[config.mk]
export PLATFORM = ihp-sg13g2
export DESIGN_NAME = cpu_boot_ctrl
export DESIGN_NICKNAME = d
export VERILOG_FILES = /design/src/rtl/cpu_boot_ctrl.sv
export SDC_FILE = /design/constraint.sdc
export NUM_CORES = 1
export LEC_CHECK = 0
export ABC_AREA = 1
export BUFFER_PORTS_ARGS = -buffer_cell sg13g2_buf_2
export CAP_MARGIN = 40
export CELL_PAD_IN_SITES_DETAIL_PLACEMENT = 1
export CELL_PAD_IN_SITES_GLOBAL_PLACEMENT = 2
export CORE_ASPECT_RATIO = 1.2
export CORE_UTILIZATION = 39
export CTS_CLUSTER_DIAMETER = 60
export CTS_CLUSTER_SIZE = 8
export DETAILED_ROUTE_END_ITERATION = 7
export GPL_TIMING_DRIVEN = 0
export PLACE_DENSITY_LB_ADDON = 0.12
export SYNTH_ARGS = -nofsm -noshare
export SYNTH_HDL_FRONTEND = slang
export SYNTH_SLANG_ARGS = --single-unit
[constraint.sdc]
create_clock -name clk -period 2.3 [get_ports clk]
set_clock_uncertainty 0.15 [all_clocks]
set_input_delay 0.575 -clock clk [delete_from_list [all_inputs] [get_ports clk]]
set_output_delay 0.575 -clock clk [all_outputs]
set_load 0.01 [all_outputs]
[src/rtl/cpu_boot_ctrl.sv]
// cpu_boot_ctrl: boot sequencer for the single-cycle RISC-V core.
// Holds the core in reset, receives a length-prefixed image over the UART
// byte stream, assembles little-endian words into instruction memory and
// releases the core once the final word has been written. Bad lengths and
// stalled transfers park the block in a sticky error state with the core held.
module cpu_boot_ctrl #(
  parameter int ADDR_W      = 8,
  parameter int TIMEOUT_CYC = 1_000_000
) (
  input  logic              clk,
  input  logic              reset,
  input  logic              rx_valid,
  input  logic [7:0]        rx_data,
  output logic              imem_we,
  output logic [ADDR_W-1:0] imem_addr,
  output logic [31:0]       imem_wdata,
  output logic              cpu_reset,
  output logic              boot_done,
  output logic              boot_err,
  output logic [15:0]       words_loaded
);

  // Idle counter must be able to represent TIMEOUT_CYC itself.
  localparam int IDLE_W = $clog2(TIMEOUT_CYC + 1);
  localparam logic [IDLE_W-1:0] IDLE_LAST = IDLE_W'(TIMEOUT_CYC - 1);
  // Largest legal word count is the full memory, 2^ADDR_W words.
  localparam logic [16:0] MAX_WORDS = 17'd1 << ADDR_W;

  localparam logic [2:0] S_LEN_LO = 3'd0;
  localparam logic [2:0] S_LEN_HI = 3'd1;
  localparam logic [2:0] S_DATA   = 3'd2;
  localparam logic [2:0] S_RUN    = 3'd3;
  localparam logic [2:0] S_ERR    = 3'd4;

  logic [2:0]        state_q,     state_d;
  logic [1:0]        byte_idx_q,  byte_idx_d;
  logic [ADDR_W-1:0] word_idx_q,  word_idx_d;
  logic [IDLE_W-1:0] idle_q,      idle_d;
  logic              imem_we_q,   imem_we_d;
  logic [ADDR_W-1:0] imem_addr_q, imem_addr_d;
  logic [31:0]       imem_wdata_q, imem_wdata_d;
  logic              cpu_reset_q, cpu_reset_d;
  logic              boot_done_q, boot_done_d;
  logic              boot_err_q,  boot_err_d;
  logic [15:0]       words_q,     words_d;

  // Datapath-only registers: word count and the three low bytes of the word
  // being assembled. Their contents are always written before being used.
  logic [15:0] len_q, len_d;
  logic [23:0] asm_q, asm_d;

  logic [15:0] n_full;
  assign n_full = {rx_data, len_q[7:0]};

  // Next-state logic: byte acceptance, word assembly and idle timeout.
  always_comb begin
    state_d      = state_q;
    byte_idx_d   = byte_idx_q;
    word_idx_d   = word_idx_q;
    idle_d       = idle_q;
    imem_we_d    = 1'b0;
    imem_addr_d  = imem_addr_q;
    imem_wdata_d = imem_wdata_q;
    words_d      = words_q;
    boot_err_d   = boot_err_q;
    len_d        = len_q;
    asm_d        = asm_q;
    // Core status follows the state one cycle later, so the final write
    // lands before the core leaves reset.
    cpu_reset_d  = (state_q != S_RUN);
    boot_done_d  = (state_q == S_RUN);

    case (state_q)
      S_LEN_LO: begin
        // No timeout here: the host may take arbitrarily long to start.
        if (rx_valid) begin
          len_d   = {8'h00, rx_data};
          idle_d  = '0;
          state_d = S_LEN_HI;
        end
      end
      S_LEN_HI: begin
        if (rx_valid) begin
          len_d      = n_full;
          idle_d     = '0;
          byte_idx_d = 2'd0;
          word_idx_d = '0;
          if ({1'b0, n_full} > MAX_WORDS) begin
            state_d    = S_ERR;
            boot_err_d = 1'b1;
          end else if (n_full == 16'd0) begin
            state_d = S_RUN;
          end else begin
            state_d = S_DATA;
          end
        end else if (idle_q == IDLE_LAST) begin
          state_d    = S_ERR;
          boot_err_d = 1'b1;
        end else begin
          idle_d = idle_q + IDLE_W'(1);
        end
      end
      S_DATA: begin
        if (rx_valid) begin
          idle_d     = '0;
          byte_idx_d = byte_idx_q + 2'd1;
          if (byte_idx_q == 2'd3) begin
            imem_we_d    = 1'b1;
            imem_addr_d  = word_idx_q;
            imem_wdata_d = {rx_data, asm_q};
            words_d      = words_q + 16'd1;
            // Last-word detection uses the 16-bit count so a full-memory
            // image never wraps the address back to 0.
            if (words_q + 16'd1 == len_q) begin
              state_d = S_RUN;
            end else begin
              word_idx_d = word_idx_q + ADDR_W'(1);
            end
          end else begin
            // Bytes arrive LSB first; shifting in from the top leaves
            // {b2,b1,b0} after three bytes.
            asm_d = {rx_data, asm_q[23:8]};
          end
        end else if (idle_q == IDLE_LAST) begin
          state_d    = S_ERR;
          boot_err_d = 1'b1;
        end else begin
          idle_d = idle_q + IDLE_W'(1);
        end
      end
      S_RUN: begin
        state_d = S_RUN;
      end
      S_ERR: begin
        state_d     = S_ERR;
        cpu_reset_d = 1'b1;
        boot_err_d  = 1'b1;
      end
      default: begin
        state_d = S_LEN_LO;
      end
    endcase
  end

  // Control and output registers with asynchronous active-low reset.
  always_ff @(posedge clk or negedge reset) begin
    if (!reset) begin
      state_q      <= S_LEN_LO;
      byte_idx_q   <= 2'd0;
      word_idx_q   <= '0;
      idle_q       <= '0;
      imem_we_q    <= 1'b0;
      imem_addr_q  <= '0;
      imem_wdata_q <= 32'd0;
      cpu_reset_q  <= 1'b1;
      boot_done_q  <= 1'b0;
      boot_err_q   <= 1'b0;
      words_q      <= 16'd0;
    end else begin
      state_q      <= state_d;
      byte_idx_q   <= byte_idx_d;
      word_idx_q   <= word_idx_d;
      idle_q       <= idle_d;
      imem_we_q    <= imem_we_d;
      imem_addr_q  <= imem_addr_d;
      imem_wdata_q <= imem_wdata_d;
      cpu_reset_q  <= cpu_reset_d;
      boot_done_q  <= boot_done_d;
      boot_err_q   <= boot_err_d;
      words_q      <= words_d;
    end
  end

  // Length and assembly registers carry data only and need no reset.
  always_ff @(posedge clk) begin
    len_q <= len_d;
    asm_q <= asm_d;
  end

  assign imem_we      = imem_we_q;
  assign imem_addr    = imem_addr_q;
  assign imem_wdata   = imem_wdata_q;
  assign cpu_reset    = cpu_reset_q;
  assign boot_done    = boot_done_q;
  assign boot_err     = boot_err_q;
  assign words_loaded = words_q;

endmodule

==> results.sh, run 1 <==
export IMPL_switching_share=0.2573
export IMPL_crit_family="simple AND/OR/NAND/NOR gates"
export IMPL_totalWireLength_mm=24.31
export IMPL_whs_ps=137.0
export IMPL_start_util=0.3985
export IMPL_htree_num_levels=5
export IMPL_ys_flop_type="dfrbpq_1"
export IMPL_post_place_ws_ps=-249.3
export IMPL_die_area_sq_um=41460
export IMPL_crit_fanout=8
export IMPL_firstDrtPassIters=5
export IMPL_finalSetupViolCount=0
export IMPL_vias=5060
export IMPL_wl_metal3_mm=10.20
export IMPL_fmax_mhz=464.8
export IMPL_fill_cells=1886
export IMPL_hpwl_mm=18.53
export IMPL_violations="fanout limit"
export IMPL_drive_gt1_frac=0.1716
export IMPL_cts_path_max_buffers=3
export IMPL_drt_initial_drc_count=231
export IMPL_yosysWarnings=1
export IMPL_hp_class="reg -> reg"
export IMPL_netlist_instances=672
export IMPL_hold_violations=0
export IMPL_overflow=0
export IMPL_viasPerCell=5.711
export IMPL_fin_crit_ps=2151
export IMPL_yosysUniqueCellTypes=31
export IMPL_slew_headroom=0.8759
export IMPL_antenna_found_initial=0
export IMPL_grt_usage=0.07982
export IMPL_drc=0
export IMPL_seq_power_share=0.477
export IMPL_crit_chain="inv_1, nor3_2, nand4_1, buf_2, nor3_2, nand4_1, buf_4, nor3_2, xnor2_1, xor2_1, nand4_1, nand2_2, nand2_1, nand2_1"
export IMPL_root_buffer="buf_8"
export IMPL_path_buf_inv=3
export IMPL_final_setup_worst_slack_ps=148.6
export IMPL_wl_metal4_um=239
export IMPL_cap_violations=0
export IMPL_clk_pin_slew_ps=20
export IMPL_drv_fanout=1
export IMPL_vdd_ir_drop_worst_uv=9924
export IMPL_avgSynthCellArea_sq_um=16.48
export IMPL_core_area_sq_um=27780
export IMPL_cts_tree="done"
export IMPL_place_gp_congestion=0.4880
export IMPL_wl_per_cell_um=27.44
export IMPL_clk_latency_ps=370
export IMPL_post_route_util=0.5028
export IMPL_numPortBuffers=70
export IMPL_clock_sinks=133
export IMPL_io_pins=71
export IMPL_p_switching_w=0.002537
export IMPL_rsz0062_at_grt="yes"
export IMPL_slowest_delay_ps=210
export IMPL_clkPwrFrac=0.296
export IMPL_grt_pass1_wl_mm=37.57
export IMPL_syn_area_sq_um=11070
export IMPL_metal2_length_mm=13.88
export IMPL_fin_crit_sh=0.9354
export IMPL_worstPathRequired_ps=2390
export IMPL_criticalPathCategory="reg -> reg"
export IMPL_syn2layout_area_growth_pct=26.17
export IMPL_ant_nets=0
export IMPL_status="complete, but fails checks"
export IMPL_cts_buffers=49
export IMPL_total_power_w=0.009859
export IMPL_power_frac_comb=0.227
export IMPL_power_density_nw_per_um2=705.8
export IMPL_p_leak_nw=869.7
export IMPL_nets=894
export IMPL_crit_path_start_kind="register"
export IMPL_ys_ff_latch=133
export IMPL_grt_max_degree=17
export IMPL_die_height_um=219.6
export IMPL_grt_pass1_vias=5417
export IMPL_synth_seq_area_share=0.5885
export IMPL_crit_slowest_cell="dfrbpq_1"
export IMPL_die_x_um=188.8
export IMPL_arrival_ps=2250
export IMPL_num_tap_cells=0
export IMPL_diodes=0
export IMPL_num_rows=48
export IMPL_fin_area_sq_um=13970
export IMPL_hold_buffers=0
export IMPL_endpoint_kind="register"
export IMPL_drv_slew=0
export IMPL_p_int_w=0.007322
export IMPL_dpl_cell_area_sq_um=12270
export IMPL_tightest_slew_ps=311.2
## routing by layer
metal	up-vias	part of all wire	global-route usage
Metal2	2339	0.57	0.2083
Metal4	0	0.0098	0.0005422
Metal5	-	0	0
Metal1	2684	-	-
Metal3	37	0.42	0.1207
## per-stage QoR
step                      setup TNS (ps)  std cells
final                                  0        886
after global routing              -11.75        886
after CTS                              0        877
after detailed placement           -7482        819
after global placement            -355.0        781
after floorplan                        0        711
## synth_stat cells (5+ instances only)
cell type  count  area, sq um
a21oi_1       58        526.2
buf_1         19        137.9
dfrbpq_1     133         6516
inv_1         81        440.9
mux2_1         8        145.2
nand2_1      115        834.6
nand2b_1       6        54.43
nand3_1       19        172.4
nand4_1       19        206.8
nor2_1        81        587.9
nor3_1        17        154.2
nor3_2         5        81.65
nor4_1         8        87.09
o21ai_1       51        462.7
xnor2_1       17        246.8
xor2_1         7        101.6
## registers in the layout, indices dropped and copies added (netlist names), 2 cells and up
name          count
words_loaded     16
byte_idx_q        2
len_q            16
idle_q           20
imem_addr         8
state_q           3
imem_wdata       32
word_idx_q        8
asm_q            24
## timing repair
action | in CTS | in global routing
gates resized for setup | 10 | 10
setup buffers | 4 | 9
endpoints found under the setup margin | 49 | 48
pin swaps | 4 | 6
## power groups by stage
| stage | clock network, W | registers (W) | logic [W] |
|---|---|---|---|
| 2_1_floorplan | 0 | 0.00473 | 0.00122 |
| 3_3_place_gp | 0 | 0.00471 | 0.00206 |
| 3_5_place_dp | 0 | 0.00473 | 0.00221 |
| 4_1_cts | 0.00295 | 0.00471 | 0.00225 |
| 5_1_grt | 0.00307 | 0.00478 | 0.00253 |
| 6_report | 0.00292 | 0.00470 | 0.00224 |
## path summary, 6_finish.rpt
check / start / endpoint / slack (ps) / depth (start not counted)
setup / recovery: words_loaded[3] / word_idx_q[4] / 150 / 14
hold / removal: asm_q[14] / asm_q[14] / 140 / 2
setup reg to reg: words_loaded[3] / word_idx_q[4] / 150 / 14
hold reg to reg: asm_q[14] / asm_q[14] / 140 / 2
max in group asynchronous: reset / words_loaded[4] / 970 / 4
min in group asynchronous: reset / imem_wdata[31] / 650 / 3
## logic make-up after synthesis
kind of cell,after synthesis,synth area share
buf+inv,106,0.05883
other cells,1,0.0006555
simple gates,287,0.2135
flops,133,0.5885
mux,8,0.01311
xor+xnor,24,0.03147
compound gates,113,0.09390
## area by class of cell
type                    instances  area, sq um  share of cell area
plain buffers                  24        205.0             0.01468
clock buffers                  49         1504              0.1077
clock inverters                 5        27.22            0.001948
inverters                      82        448.2             0.03208
multi-input cells             432         3923              0.2808
flip-flops and latches        133         6519              0.4667
tie cells                      40        290.3             0.02078
repair buffers                121         1052             0.07533
## placed cells by master (no fill, tap or decap), drive strengths merged
master	count
buf	194
dfrbpq	133
nand2	117
inv	87
nor2	82
a21oi	58
o21ai	51
tiehi	40
nor3	22
nand3	19
nand4	19
xnor2	17
mux2	8
nor4	8
xor2	7
nand2b	6
nand3b	4
nor2b	4
and3	3
and2	2
a21o	2
a221oi	1
a22oi	1
or2	1
## worst reg2reg max path: cells and delay by family (launching register included)
kind	cells	stage delay [ps]
and+or+nand+nor	9	1050
buffers and inverters	3	320
xor gates and xnor gates	2	320
DFF	1	210
Note: power is estimated with default switching activity, not from simulation.
==> run 2, diff against run 1 <==
Settings changed: CORE_ASPECT_RATIO 1.2 to not set.
==> run 2 against run 1 <==
  * The run still ends with fanout limit unresolved
  * Clock power hardly changed
  * Global-route usage is 0.17 points lower
  * Non-clock buffer count is 4 higher
  * Power is 0.36% higher
  * Routed wire length is 2.0% lower
  * Critical path depth is 4 higher
  * Final cell count is 0.45% higher
==> results.sh, run 2 (synthesis gave the netlist of run 1 again) <==
export IMPL_die_area_sq_um=41410
export IMPL_num_rows=44
export IMPL_dpl_cell_area_sq_um=12260
export IMPL_p_int_w=0.007351
export IMPL_vias=5093
export IMPL_seq_power_share=0.475
export IMPL_syn2layout_area_growth_pct=26.99
export IMPL_drv_fanout=1
export IMPL_grt_usage=0.07811
export IMPL_slowest_delay_ps=220
export IMPL_core_area_sq_um=27940
export IMPL_htree_num_levels=5
export IMPL_hold_buffers=0
export IMPL_tightest_slew_ps=295.3
export IMPL_p_switching_w=0.002543
export IMPL_hp_class="reg -> reg"
export IMPL_antenna_found_initial=0
export IMPL_crit_chain="inv_2, nor3_2, nand4_1, buf_2, nor3_2, nand4_1, buf_2, buf_2, nor2_1, nand3_1, nand2_1, nand2_1, nand2_1, nand2_1, nand3_1, buf_2, nand4_1, nand2_1"
export IMPL_fin_crit_sh=0.9285
export IMPL_fmax_mhz=468.3
export IMPL_nets=898
export IMPL_criticalPathCategory="reg -> reg"
export IMPL_clock_sinks=133
export IMPL_root_buffer="buf_8"
export IMPL_hold_start="word_idx_q[7]"
export IMPL_fin_area_sq_um=14060
export IMPL_fin_crit_ps=2136
export IMPL_mostFrequentLayoutCells="dfrbpq_1 (130), nand2_1 (102), inv_1 (85), buf_2 (85), nor2_1 (77)"
export IMPL_cts_tree="done"
export IMPL_metal2_length_mm=13.42
export IMPL_ant_nets=0
export IMPL_crit_path_start_kind="register"
export IMPL_die_x_um=203.5
export IMPL_r2r_slack_ps=160
export IMPL_cap_violations=0
export IMPL_arrival_ps=2220
export IMPL_power_frac_comb=0.229
export IMPL_clk_pin_slew_ps=30
export IMPL_io_pins=71
export IMPL_finalSetupViolCount=0
export IMPL_min_to="word_idx_q[7]"
export IMPL_worstPathRequired_ps=2390
export IMPL_crit_fanout=8
export IMPL_clk_latency_ps=370
export IMPL_path_common_cell="nand2_1"
export IMPL_clkPwrFrac=0.295
export IMPL_drive_gt1_frac=0.1921
export IMPL_hold_violations=0
export IMPL_cts_path_max_buffers=3
export IMPL_overflow=0
export IMPL_grt_max_degree=17
export IMPL_power_density_nw_per_um2=703.7
export IMPL_place_gp_congestion=0.4877
export IMPL_hpwl_mm=18.15
export IMPL_num_tap_cells=0
export IMPL_vdd_ir_drop_worst_uv=13400
export IMPL_status="complete, but fails checks"
export IMPL_crit_slowest_cell="dfrbpq_1"
export IMPL_totalWireLength_mm=23.82
export IMPL_cts_buffers=49
export IMPL_switching_share=0.2570
export IMPL_firstDrtPassIters=4
export IMPL_hold_path_cell_count=2
export IMPL_final_common_cell="dfrbpq_1"
export IMPL_largest_reg_flops=32
export IMPL_diodes=0
export IMPL_p_leak_nw=876.0
export IMPL_fill_cells=1870
export IMPL_wl_per_cell_um=26.76
export IMPL_drt_initial_drc_count=153
export IMPL_grt_pass1_wl_mm=37.22
export IMPL_numPortBuffers=70
export IMPL_wl_metal4_um=202
export IMPL_whs_ps=135.1
export IMPL_drv_slew=0
export IMPL_rsz0062_at_grt="yes"
export IMPL_endpoint_kind="register"
export IMPL_start_util=0.3962
export IMPL_grt_pass1_vias=5537
export IMPL_drc=0
export IMPL_timing_rr_end="word_idx_q[1]"
export IMPL_wl_metal3_mm=10.19
export IMPL_viasPerCell=5.722
export IMPL_slew_headroom=0.8822
export IMPL_r2r_start="words_loaded[3]"
export IMPL_reg2reg_depth=18
export IMPL_violations="fanout limit"
export IMPL_die_height_um=203.5
[run 2: cell count changes in the layout (fill, tap and decap cells not counted), sizes merged]
cell	previous run	this run
buf	194	198
[run 2: metal layers]
layer / GRT usage / part of all wire / up-vias
Metal3: 0.1218 / 0.43 / 31
Metal4: 0 / 0.0085 / 0
Metal2: 0.1991 / 0.56 / 2354
Metal5: 0 / 0 / -
Metal1: - / - / 2708
[run 2: area by class of cell]
cell class / instances / area (sq um) / area share
inverter: 82 / 450.0 / 0.03200
multi-input combinational: 432 / 3970 / 0.2824
tie: 40 / 290.3 / 0.02065
clock inverter: 5 / 27.22 / 0.001936
sequential: 133 / 6521 / 0.4638
buffer: 23 / 199.6 / 0.01420
clock buffer: 49 / 1504 / 0.1070
timing repair buffer: 126 / 1098 / 0.07807
[run 2: power by group through the flow]
stage	Sequential [W]	Clock (W)	Combinational (W)
final	0.00470	0.00292	0.00227
after global routing	0.00479	0.00306	0.00257
after CTS	0.00472	0.00294	0.00223
after detailed placement	0.00474	0	0.00220
after global placement	0.00471	0	0.00206
after floorplan	0.00473	0	0.00122
[run 2: how the worst max path moves through the flow]
stage / startpoint / to / slack, ps / depth (start not counted)
after global placement: words_loaded[0] / word_idx_q[5] / -30 / 12
after CTS: words_loaded[0] / word_idx_q[1] / 0.07 / 13
after global routing: words_loaded[0] / word_idx_q[2] / -30 / 16
after detailed placement: state_q[1] / imem_wdata[31] / -330 / 14
final: words_loaded[3] / word_idx_q[1] / 160 / 18
after floorplan: words_loaded[0] / word_idx_q[0] / 370 / 12
[run 2: critical path, delay by kind of cell, from the launching register on]
kind	cells	cell delay, ps
buf+inv	5	510
flops	1	220
simple gates	13	1090
[run 2: timing repair]
item	CTS	global route
endpoints found under the setup margin	55	58
setup buffers	5	14
gates cloned	0	0
pin swaps	3	10
resized for setup	8	29
[run 2: through the flow]
stage,setup WS (ps),utilization,power [W],setup TNS [ps],std cells
detailed placement,-329.7,0.4387,0.006936,-10140,818
global route,-33.95,0.5032,0.01042,-222.8,890
global placement,-32.05,0.4291,0.006772,-222.6,781
CTS,0.06906,0.4958,0.009897,0,877
finish,164.4,0.5032,0.009894,0,890
floorplan,365.6,-,0.005943,0,711
==> run 3, diff against run 2 <==
Settings changed: GPL_TIMING_DRIVEN 0 to not set, REMOVE_ABC_BUFFERS set to 1.
==> run 3 against run 2 <==
  * The run still ends with fanout limit unresolved
  * Flip-flop and latch count is the same
  * Cell area shrank 1.1%
  * Register-to-register slack is essentially flat
  * Final cell count shrank 1.2%
  * Sequential power is essentially flat
  * Global-route usage shrank 0.52 points
==> results.sh, run 3 (synthesis gave the netlist of run 1 again) <==
export IMPL_r2r_start="words_loaded[2]"
export IMPL_timing_rr_end="word_idx_q[5]"
export IMPL_hpwl_mm=16.93
export IMPL_drive_gt1_frac=0.1672
export IMPL_numPortBuffers=70
export IMPL_grt_pass1_vias=5406
export IMPL_fmax_mhz=471.0
export IMPL_wl_per_cell_um=25.00
export IMPL_htree_num_levels=5
export IMPL_crit_path_start_kind="register"
export IMPL_drv_fanout=1
export IMPL_cts_path_max_buffers=3
export IMPL_nets=887
export IMPL_grt_usage=0.07294
export IMPL_fin_cells=879
export IMPL_min_to="asm_q[22]"
export IMPL_dp_cells=816
export IMPL_fin_crit_ps=2123
export IMPL_diodes=0
export IMPL_num_rows=44
export IMPL_firstDrtPassIters=4
export IMPL_overflow=0
export IMPL_arrival_ps=2220
export IMPL_grt_pass1_wl_mm=35.25
export IMPL_syn2layout_area_growth_pct=25.63
export IMPL_slew_headroom=0.8779
export IMPL_violations="fanout limit"
export IMPL_r2r_slack_ps=180
export IMPL_hold_violations=0
export IMPL_hp_class="reg -> reg"
export IMPL_criticalPathCategory="reg -> reg"
export IMPL_vias=5010
export IMPL_hold_path_cell_count=2
export IMPL_drt_initial_drc_count=169
export IMPL_die_area_sq_um=41410
export IMPL_die_height_um=203.5
export IMPL_cap_violations=0
export IMPL_fin_area_sq_um=13910
export IMPL_num_tap_cells=0
export IMPL_worstPathRequired_ps=2390
export IMPL_io_pins=71
export IMPL_clock_sinks=133
export IMPL_ant_nets=0
export IMPL_reg2reg_depth=14
export IMPL_totalWireLength_mm=21.97
export IMPL_clk_pin_slew_ps=20
export IMPL_largest_reg_flops=32
export IMPL_status="complete, but fails checks"
export IMPL_power_density_nw_per_um2=701.6
export IMPL_tightest_slew_ps=306.1
export IMPL_fin_crit_sh=0.9231
export IMPL_hold_start="asm_q[22]"
export IMPL_core_area_sq_um=27940
export IMPL_die_x_um=203.5
export IMPL_root_buffer="buf_8"
export IMPL_cts_tree="done"
export IMPL_drc=0
export IMPL_mostFrequentLayoutCells="dfrbpq_1 (133), nand2_1 (115), inv_1 (86), buf_2 (83), nor2_1 (81)"
export IMPL_cts_buffers=49
export IMPL_drv_slew=0
export IMPL_post_route_util=0.4978
export IMPL_place_gp_congestion=0.4849
export IMPL_antenna_found_initial=0
export IMPL_grt_max_degree=17
export IMPL_finalSetupViolCount=0
export IMPL_viasPerCell=5.700
export IMPL_clk_latency_ps=370
export IMPL_whs_ps=135.4
export IMPL_p_leak_nw=884.2
export IMPL_endpoint_kind="register"
export IMPL_start_util=0.3962
export IMPL_dpl_cell_area_sq_um=12280
export IMPL_fill_cells=1879
export IMPL_crit_fanout=7
export IMPL_final_common_cell="dfrbpq_1"
export IMPL_vdd_ir_drop_worst_uv=6652
export IMPL_hold_buffers=0
run 3: cell types whose count changed in the layout (fill, tap and decap cells not counted), sizes merged:
cell / before / now
buf: 198 / 187
run 3: layer usage:
metal / track usage / wire length (um) / vias up
Metal1: - / - / 2673
Metal2: 0.1771 / 11810 / 2297
Metal3: 0.1200 / 9932 / 40
Metal4: 0.0007535 / 227 / 0
Metal5: 0 / 0 / -
run 3: per-stage QoR:
step	setup WS (ps)	setup TNS, ps	power, W
global placement	133.6	0	0.006797
finish	176.8	0	0.009759
global route	-48.51	-299.5	0.01030
floorplan	-1278	-69160	0.005917
CTS	11.13	0	0.009844
detailed placement	24.07	0	0.006892
run 3: cell type report:
| class | count | area [sq um] | area share |
|---|---|---|---|
| Timing Repair Buffer | 138 | 1216 | 0.08740 |
| Clock inverter | 5 | 27.22 | 0.001957 |
| Multi-Input combinational cell | 432 | 3908 | 0.2810 |
| Tie cell | 40 | 290.3 | 0.02087 |
| Inverter | 82 | 448.2 | 0.03222 |
| Sequential cell | 133 | 6516 | 0.4684 |
| Clock buffer | 49 | 1504 | 0.1081 |
run 3: power by group:
| group | total, W | internal [W] | switching [W] |
|---|---|---|---|
| Combinational | 0.00214 | 0.000891 | 0.00125 |
| Sequential | 0.00471 | 0.00434 | 0.000373 |
| Clock | 0.00291 | 0.00206 | 0.000848 |
| Total | 0.00976 | 0.00729 | 0.00247 |
run 3: repair_timing:
action                                  in CTS  in global routing
resized for setup                            0                  4
endpoints found under the setup margin       0                 11
hold endpoints to repair                     0                  0
setup buffers                                0                  9
run 3: worst max path at each step:
stage,cells after the start,from,to
5_1_grt,16,words_loaded[3],word_idx_q[7]
3_5_place_dp,12,words_loaded[3],word_idx_q[3]
6_report,14,words_loaded[2],word_idx_q[5]
4_1_cts,12,words_loaded[3],word_idx_q[2]
3_3_place_gp,12,words_loaded[3],word_idx_q[7]
2_1_floorplan,7,state_q[1],imem_wdata[0]
run 3: worst max-delay path, stage by stage (launching register included):
cell	delay (ps)
dfrbpq_1	210
nand3_1	140
nor3_2	120
nand4_1	120
buf_2	120
nor3_2	140
nand4_1	150
buf_2	110
xnor2_1	110
xnor2_1	120
nor2_2	80
nand3_1	130
buf_2	150
nand4_1	50
nand2_1	60
